## src/rtl/param_shift_register.sv

```systemverilog
// WIDTH-bit shift register with direction/rotate control, parallel load, registered
// serial output and an autonomous counted burst-shift engine (start/busy/done).
module param_shift_register #(
    parameter int               WIDTH       = 8,
    parameter logic [WIDTH-1:0] RESET_VALUE = '0,
    parameter int               CW          = $clog2(WIDTH + 1)
) (
    input  logic             clk,
    input  logic             reset,
    input  logic             data,
    input  logic             shift_enable,
    input  logic             dir,
    input  logic             rotate,
    input  logic             load,
    input  logic [WIDTH-1:0] load_data,
    input  logic             start,
    input  logic [CW-1:0]    burst_len,
    output logic [WIDTH-1:0] stored_data,
    output logic             serial_out,
    output logic             busy,
    output logic             done
);

    typedef enum logic {
        IDLE  = 1'b0,
        BURST = 1'b1
    } state_t;

    state_t           state_q;
    logic [WIDTH-1:0] data_q;
    logic             serial_q;
    logic             busy_q;
    logic             done_q;
    logic [CW-1:0]    cnt_q;

    logic [WIDTH-1:0] shift_d;
    logic             out_d;
    logic             in_bit;

    // One shift step of the current word; shared by single-step and burst paths.
    always_comb begin
        out_d   = dir ? data_q[0] : data_q[WIDTH-1];
        in_bit  = rotate ? out_d : data;
        shift_d = dir ? {in_bit, data_q[WIDTH-1:1]} : {data_q[WIDTH-2:0], in_bit};
    end

    always_ff @(posedge clk or negedge reset) begin
        if (!reset) begin
            state_q  <= IDLE;
            data_q   <= RESET_VALUE;
            serial_q <= 1'b0;
            busy_q   <= 1'b0;
            done_q   <= 1'b0;
            cnt_q    <= '0;
        end else begin
            done_q <= 1'b0;
            if (load) begin
                // Load overrides everything and silently abandons any burst.
                data_q  <= load_data;
                state_q <= IDLE;
                busy_q  <= 1'b0;
            end else begin
                case (state_q)
                    IDLE: begin
                        if (start) begin
                            cnt_q <= burst_len;
                            if (burst_len != '0) begin
                                state_q <= BURST;
                                busy_q  <= 1'b1;
                            end else begin
                                done_q <= 1'b1;
                            end
                        end else if (shift_enable) begin
                            data_q   <= shift_d;
                            serial_q <= out_d;
                        end
                    end
                    BURST: begin
                        data_q   <= shift_d;
                        serial_q <= out_d;
                        cnt_q    <= cnt_q - CW'(1);
                        if (cnt_q == CW'(1)) begin
                            state_q <= IDLE;
                            busy_q  <= 1'b0;
                            done_q  <= 1'b1;
                        end
                    end
                    default: state_q <= IDLE;
                endcase
            end
        end
    end

    assign stored_data = data_q;
    assign serial_out  = serial_q;
    assign busy        = busy_q;
    assign done        = done_q;

endmodule

```

## config.mk

```make
export PLATFORM = ihp-sg13g2
export DESIGN_NAME = param_shift_register
export DESIGN_NICKNAME = d
export VERILOG_FILES = /design/src/rtl/param_shift_register.sv
export SDC_FILE = /design/constraint.sdc
export NUM_CORES = 1
export LEC_CHECK = 0
export BUFFER_PORTS_ARGS = -buffer_cell sg13g2_buf_2
export CAP_MARGIN = 20
export CORE_AREA = 18 18 83 86
export DETAILED_ROUTE_END_ITERATION = 10
export DIE_AREA = 0 0 101 104
export PLACE_DENSITY = 0.77
export SKIP_CTS_REPAIR_TIMING = 1
export SLEW_MARGIN = 20
export SYNTH_ARGS = -nofsm -noshare
export SYNTH_HDL_FRONTEND = slang
export SYNTH_SLANG_ARGS = --single-unit
```

## constraint.sdc

```tcl
create_clock -name clk -period 1 [get_ports clk]
set_input_delay 0.1 -clock clk [delete_from_list [all_inputs] [get_ports clk]]
set_output_delay 0.1 -clock clk [all_outputs]
set_load 0.02 [all_outputs]
```

==> summary.txt, run 1 <==
Floorplanning
  • Die ar.: 0.0105 mm²
  • Starting Density: 42.4%
  • Die Span X: 101 µm
  • Row cnt: 17
  • Die Height: 104 µm
  • Area of the core: 0.00413 mm²
  • Tapcells: 0
  • Number of top-level pins: 31

Global route
  • First-pass GRT wire length: 5640 µm
  • GRT Metal3 Usage: 7.10%
  • Metal4 GRT Util: 0%
  • Largest net degree at the start of global routing: 9
  • Metal2 Usage GRT: 13.6%
  • Total track usage: 4.93%
  • Vias in the first global route: 950
  • Grt total ovfl: 0
  • Busiest layer in global routing: Metal2
  • Initial antenna violation count: 0

Yosys
  • Simple-Gate Fraction of Synth Area: 18.9%
  • Avg Cell Area, Syn: 15.8 µm²
  • Cell count after synthesis: 111
  • Syn. warnings: 1
  • Register bit total from synthesis: 16
  • Post-synthesis compound-gate area fraction: 21.0%
  • Register area share after synthesis: 44.7%
  • Mapped Area: 0.00175 mm²
  • Cell variety after synth: 24
  • XOR/XNOR share of the synthesized area: 0%
  • Largest family of logic cells by synthesized area: compound AO/OA/AOI/OAI gates
  • Mapped Nets: 131
  • Post-synthesis mux area share: 6.21%

Layout
  • Commonest non-fill, non-tap cell in the layout: buf_2
  • ANT cells: 0
  • Register area: 784 µm²
  • Proportion of layout cells with a drive suffix above 1: 26.8%
  • Fillcell total: 268
  • Area Growth Syn to Fin: 15.6%
  • Area of the multi-input gates: 809 µm²
  • Nets: 171
  • Most frequent cells in the layout: buf_2 (37), a21oi_1 (17), o21ai_1 (16), dfrbpq_1 (16), nand2_1 (11)

STA
  • Worst Max-Slew Pin Slew: 243 ps
  • Final Slew Violations: 0
  • Fin. Hold Viols: 0
  • Slew headroom: 90.3%
  • Final WS setup: 102 ps
  • Minimum clock period: 898 ps
  • Fin crit share: 89.8%
  • Max-fanout violation count: 0
  • FMAX: 1.11 GHz
  • Final setup fails: 0
  • Clock Skews: 5.79 ps
  • Unrepaired setup endpoints after global routing: no
  • Setup tns final: 0 ps

Worst setup path
  • Type of the worst setup path: register to register
  • Worst EP required: 1050 ps
  • WP data arrival: 940 ps
  • R2r setup slk: 100 ps
  • CP Launch Type: register
  • CP endpoint kind: register
  • Maximum fanout along the worst path: 8

Clock network
  • Max Root-Sink Buffers: 2
  • CTS tree: built
  • Later-pin clock latency in the skew report: 180 ps
  • # clock sinks: 16
  • CTS clk-pin slew, worst paths: 50 ps
  • Root Buffer: buf_2
  • Max H-tree Level: 2
  • CTS buffer count: 5

Detailed routing
  • Initial DRC count: 29
  • Via count: 877
  • Vias per cell: 5.89
  • Final ANT Viol Nets: 0
  • Wirelength per Cell: 22.9 µm
  • WL final: 3420 µm
  • Drt first pass iters: 4
  • DRC: 0

Run status
  • Run status: complete, no violations

Power and ir drop
  • Max IR drop VDD: 3.75 mV
  • Power density over the cells: 803 mW/mm²
  • Leak: 139 nW

Min path
  • Worst hold path type: input pin to async pin

Placement
  • Pre-CTS WS: 120 ps
  • Routability Congestion: 0.471
  • Buffers on Ports: 30
  • Dpl hpwl: 2770 µm

Flow run
  • Maxcap violations: 0
[per-stage QoR]
step | utilization (%) | hold slack (ps) | instances | instance area, µm² | power, mW
2_1_floorplan | - | 197 | 111 | 1750 | 1.29
3_3_place_gp | 48.0 | 272 | 144 | 1980 | 1.39
3_5_place_dp | 48.0 | 275 | 144 | 1980 | 1.41
4_1_cts | 49.1 | 77.9 | 149 | 2030 | 1.64
5_1_grt | 49.1 | 66.3 | 149 | 2030 | 1.72
6_report | 49.1 | 89.9 | 149 | 2030 | 1.63
[worst max-delay path: stages (launching register included)]
cell      delay [ps]
dfrbpq_1         250
buf_1            190
buf_1            120
nand2_1           50
a21o_1           120
o21ai_1           40
[synth_stat cells]
cell type  instances  area share [%]
a22oi_1            4             2.5
nand2b_1           6             3.1
nand3_1            3             1.6
nand2_1           11             4.6
inv_8              1             1.0
nor2b_2            1            0.72
a21oi_1           17             8.8
and3_1             1            0.72
buf_1              1            0.41
nor3_1             1            0.52
and2_1             4             2.1
nor2b_1            5             2.6
buf_8              1             1.3
inv_4              1            0.62
nor2_1             3             1.2
nand4_1            1            0.62
buf_4              2             1.7
inv_1              5             1.6
buf_16             1             2.6
nor4_1             2             1.2
o21ai_1           16             8.3
dfrbpq_1          16              45
a21o_1             2             1.4
mux2_1             6             6.2
[registers in the layout, indices dropped and copies added (netlist names)]
name and flops:
stored_data 8, cnt_q 4, busy 1, done 1
serial_out 1, state_q 1
[cell families (layout without fill, tap and decap cells)]
| logic type | count (synthesis) | count (layout) |
|---|---|---|
| compound gates | 39 | 39 |
| simple gates | 38 | 38 |
| flops | 16 | 16 |
| buf+inv | 12 | 50 |
| mux | 6 | 6 |
[path summary, 6_finish.rpt]
| check | end | cells after the start | startpoint |
|---|---|---|---|
| setup / recovery | cnt_q[1] | 5 | state_q |
| hold / removal | cnt_q[2] | 1 | reset |
| setup reg to reg | cnt_q[1] | 5 | state_q |
| hold reg to reg | busy | 2 | busy |
| max in group asynchronous | stored_data[1] | 2 | reset |
| min in group clk | busy | 2 | load |
[metal layers]
layer / wire length (µm) / vias up
Metal3: 1360 / 18
Metal2: 1980 / 384
Metal1: - / 475
Metal5: 0 / -
Metal4: 73 / 0
[layout make-up]
cell class / count / share of cell area (%)
Clock buffer: 5 / 2.24
Inverter: 7 / 2.77
Multi-Input combinational cell: 83 / 39.9
Sequential cell: 16 / 38.6
Timing Repair Buffer: 38 / 16.5
[power by group]
group / switching (mW) / internal, mW
clock network: 0.132 / 0.0987
registers: 0.0716 / 0.993
logic: 0.178 / 0.154
No activity file was read; power rests on OpenSTA's default activity.
==> inputs of run 2 (changes only) <==
Settings changed: CORE_AREA 18 18 83 86 to 18 18 113 97, DIE_AREA 0 0 101 104 to 0 0 131 115, PLACE_DENSITY 0.77 to 0.53.
==> run 2 against run 1 <==
Compared with the run above:
- fmax grew 1.6%
- utilization shrank 20 points
- sequential power is essentially flat
- final area grew 1.6%
- clock power grew 44%
- worst setup slack gained 14 ps
- sequential share of layout area shrank 0.61 points
- via count grew 3.1%
- critical endpoint is now state_q
==> summary.txt, run 2 (same netlist as run 1, synthesis figures left out) <==
Power and ir drop
  • Sequential Power Share: 61.7%
  • Power density over the cells: 841 mW/mm²
  • Pwr Total: 1.73 mW
  • Max IR drop VDD: 5.11 mV
  • Switching Fraction: 23.0%
  • P_sw: 0.399 mW
  • Clk pwr share: 19.2%
  • Power share of the combinational group: 19.1%
  • Leak: 324 nW
  • Cell-internal power: 1.33 mW

Detailed routing
  • Metal3 routed WL: 1880 µm
  • Wire length on Metal2: 1760 µm
  • DRC: 0
  • Vias per cell: 6.03
  • Wirelength per Cell: 24.9 µm
  • Via count: 904
  • Initial DRC count: 42
  • Drt first pass iters: 4
  • WL final: 3730 µm
  • Final ANT Viol Nets: 0
  • Metal4 routed WL: 94 µm

Flow run
  • Maxcap violations: 0

Layout
  • Finished Layout Cells: 150
  • Post-Route Utilization: 28.8%
  • Register area: 784 µm²
  • Proportion of layout cells with a drive suffix above 1: 26.0%
  • ANT cells: 0
  • Commonest non-fill, non-tap cell in the layout: buf_2
  • Area Growth Syn to Fin: 17.5%
  • Most frequent cells in the layout: buf_2 (31), a21oi_1 (17), o21ai_1 (16), dfrbpq_1 (16), nand2_1 (11)
  • Fin area: 0.00206 mm²
  • Max reg flops: 8
  • Area of the multi-input gates: 809 µm²
  • Nets: 172
  • Fillcell total: 505

STA
  • Unrepaired setup endpoints after global routing: no
  • Fin. Hold Viols: 0
  • Max-fanout violation count: 0
  • Final WS setup: 116 ps
  • Worst Max-Slew Pin Slew: 238 ps
  • Final setup fails: 0
  • Setup tns final: 0 ps
  • Final Slew Violations: 0
  • Clock Skews: 4.66 ps
  • Hold Slack: 120 ps
  • Fin crit share: 88.4%
  • Slew headroom: 90.5%
  • Minimum clock period: 884 ps
  • FMAX: 1.13 GHz

Clock network
  • CTS tree: built
  • Root Buffer: buf_4
  • Later-pin clock latency in the skew report: 190 ps
  • CTS buffer count: 5
  • Max H-tree Level: 2
  • # clock sinks: 16
  • Max Root-Sink Buffers: 2
  • CTS clk-pin slew, worst paths: 40 ps

Worst setup path
  • WP data arrival: 960 ps
  • Critical path startpoint: state_q
  • R2r setup slk: 120 ps
  • Setup crit end: state_q
  • Maximum fanout along the worst path: 7
  • CP Launch Type: register
  • Type of the worst setup path: register to register
  • Worst r2r path cells: 5
  • Worst EP required: 1070 ps
  • RR Startpoint: state_q
  • Reg2reg end: state_q
  • CP endpoint kind: register

Floorplanning
  • Die Height: 115 µm
  • Area of the core: 0.00715 mm²
  • Tapcells: 0
  • Die Span X: 131 µm
  • Starting Density: 24.5%
  • Row cnt: 20
  • Number of top-level pins: 31
  • Die ar.: 0.0151 mm²

Global route
  • Vias in the first global route: 930
  • Largest net degree at the start of global routing: 9
  • Total track usage: 3.65%
  • Initial antenna violation count: 0
  • First-pass GRT wire length: 5780 µm
  • Grt total ovfl: 0

Placement
  • Routability Congestion: 0.485
  • Dpl hpwl: 2990 µm
  • Placement Cell Area: 0.00199 mm²
  • Buffers on Ports: 30
  • Pre-CTS WS: 118 ps
  • Cells after DPL: 145

Min path
  • Worst hold path type: input pin to register

Run status
  • Run status: complete, no violations
-- run 2: final cells by class --
class | instances | share of cell area [%]
Clock buffer | 5 | 3.52
Inverter | 7 | 2.73
Timing Repair Buffer | 39 | 16.5
Sequential cell | 16 | 38.0
Multi-Input combinational cell | 83 | 39.3
-- run 2: worst max-delay path, stage by stage (launching register included) --
cell and delay (ps):
dfrbpq_1 230, buf_1 160, nor2b_2 110, nand2b_1 110, o21ai_1 60, and2_1 100
-- run 2: per-layer routing --
layer	vias up	share of wire, %	track usage [%]
Metal1	478	-	-
Metal2	397	47	8.68
Metal3	29	50	6.27
Metal4	0	2.5	0
Metal5	-	0	0
-- run 2: worst min path at each step --
stage          slack (ps)          to       start  cells after the start
3_5_place_dp          300        busy        busy                      2
3_3_place_gp          300  serial_out  serial_out                      2
2_1_floorplan         200        busy       reset                      0
5_1_grt               120    cnt_q[2]        load                      3
6_report              120    cnt_q[2]        load                      3
4_1_cts               120    cnt_q[2]        load                      3
-- run 2: power by group through the flow --
stage                     registers [mW]  clock network, mW  logic (mW)
after floorplan                     1.09                  0       0.196
after CTS                           1.07              0.342       0.335
final                               1.07              0.333       0.331
after detailed placement            1.08                  0       0.334
after global routing                1.08              0.372       0.369
after global placement              1.08                  0       0.330
==> inputs of run 3 (changes only) <==
Settings changed: REMOVE_ABC_BUFFERS set to 1.
==> run 3 against run 2 <==
Compared with the run above:
- register-to-register slack is essentially flat
- routed wire length rose by 0.67%
- clock power down 2%
- sequential power about the same
- highest routed layer is now Metal5
==> summary.txt, run 3 (same netlist as run 1, synthesis figures left out) <==
Run status
  • Run status: complete, no violations

Clock network
  • Later-pin clock latency in the skew report: 180 ps
  • Max Root-Sink Buffers: 2
  • CTS buffer count: 5
  • CTS tree: built
  • CTS clk-pin slew, worst paths: 40 ps
  • Root Buffer: buf_4
  • # clock sinks: 16
  • Max H-tree Level: 2

Min path
  • Worst hold path type: input pin to async pin

Power and ir drop
  • Sequential Power Share: 62.2%
  • P_sw: 0.398 mW
  • Switching Fraction: 23.0%
  • Power share of the combinational group: 19.0%
  • Power density over the cells: 843 mW/mm²
  • Max IR drop VDD: 3.19 mV
  • Pwr Total: 1.73 mW
  • Cell-internal power: 1.33 mW
  • Leak: 323 nW
  • Clk pwr share: 18.9%

Worst setup path
  • Critical-path cell list: buf_1 -> nor2b_2 -> nand2b_1 -> o21ai_1 -> and2_1
  • CP Launch Type: register
  • Reg2reg end: state_q
  • Max stage delay on crit path: 230 ps
  • Worst r2r path cells: 5
  • Worst EP required: 1070 ps
  • R2r setup slk: 110 ps
  • Setup crit end: state_q
  • CP max-delay cell: dfrbpq_1
  • Type of the worst setup path: register to register
  • Maximum fanout along the worst path: 8
  • Critical path startpoint: state_q
  • WP data arrival: 960 ps
  • RR Startpoint: state_q
  • CP endpoint kind: register

Layout
  • Finished Layout Cells: 149
  • Proportion of layout cells with a drive suffix above 1: 25.5%
  • Nets: 171
  • Commonest non-fill, non-tap cell in the layout: buf_2
  • Max reg flops: 8
  • ANT cells: 0
  • Most frequent cells in the layout: buf_2 (30), a21oi_1 (17), o21ai_1 (16), dfrbpq_1 (16), nand2_1 (11)
  • Area Growth Syn to Fin: 17.0%
  • Fillcell total: 512

Placement
  • Dpl hpwl: 3070 µm
  • Pre-CTS WS: 113 ps
  • Cells after DPL: 144
  • Buffers on Ports: 30
  • Routability Congestion: 0.493

Detailed routing
  • Initial DRC count: 47
  • Drt first pass iters: 4
  • Vias per cell: 5.98
  • Metal4 routed WL: 48 µm
  • DRC: 0
  • Wire length on Metal2: 1910 µm
  • WL final: 3760 µm
  • Final ANT Viol Nets: 0
  • Via count: 891
  • Metal3 routed WL: 1790 µm
  • Wirelength per Cell: 25.2 µm

STA
  • Minimum clock period: 887 ps
  • Final setup fails: 0
  • Worst Max-Slew Pin Slew: 231 ps
  • Final WS setup: 113 ps
  • Hold Slack: 84.2 ps
  • Fin crit share: 88.7%
  • Final Slew Violations: 0
  • Slew headroom: 90.8%
  • Setup tns final: 0 ps
  • FMAX: 1.13 GHz
  • Clock Skews: 3.60 ps
  • Max-fanout violation count: 0
  • Unrepaired setup endpoints after global routing: no
  • Fin. Hold Viols: 0

Global route
  • Largest net degree at the start of global routing: 9
  • Vias in the first global route: 995
  • First-pass GRT wire length: 6150 µm
  • Grt total ovfl: 0
  • Initial antenna violation count: 0
  • Total track usage: 3.85%

Floorplanning
  • Tapcells: 0
  • Die Span X: 131 µm
  • Row cnt: 20
  • Area of the core: 0.00715 mm²
  • Number of top-level pins: 31
  • Die ar.: 0.0151 mm²
  • Starting Density: 24.5%
  • Die Height: 115 µm

Flow run
  • Maxcap violations: 0
## run 3: final cells by class
type	count	area [µm²]	area share, %
Timing Repair Buffer	38	330	16.1
Multi-Input combinational cell	83	809	39.4
Sequential cell	16	784	38.2
Clock buffer	5	72.6	3.54
Inverter	7	56.2	2.74
## run 3: per-stage QoR
step | util (%) | instance area, µm²
after detailed placement | 27.7 | 1980
after global placement | 27.7 | 1980
final | 28.7 | 2050
after global routing | 28.7 | 2050
after CTS | 28.7 | 2050
after floorplan | - | 1650
## run 3: power by group through the flow
stage | clock network (mW) | logic, mW | registers, mW
final | 0.326 | 0.328 | 1.08
after detailed placement | 0 | 0.330 | 1.09
after global placement | 0 | 0.327 | 1.08
after CTS | 0.336 | 0.332 | 1.08
after floorplan | 0 | 0.158 | 1.10
after global routing | 0.367 | 0.370 | 1.09
## run 3: critical path: cells and delay by family (launching register included)
family          cells  cell delay (ps)
simple gates        3              310
flops               1              230
compound gates      1               50
buf+inv             1              170
## run 3: worst min-delay path by stage
| stage | start | endpoint | slack, ps |
|---|---|---|---|
| finish | reset | cnt_q[2] | 80 |
| CTS | reset | cnt_q[2] | 80 |
| global route | reset | cnt_q[2] | 70 |
| detailed placement | reset | cnt_q[2] | 270 |
| floorplan | load | busy | 150 |
| global placement | reset | cnt_q[2] | 270 |
## run 3: metal layers
layer | vias up | share of wire (%) | global-route usage (%)
Metal5 | - | 0.16 | 0
Metal3 | 9 | 48 | 6.23
Metal2 | 407 | 51 | 9.71
Metal1 | 473 | - | -
Metal4 | 2 | 1.3 | 0
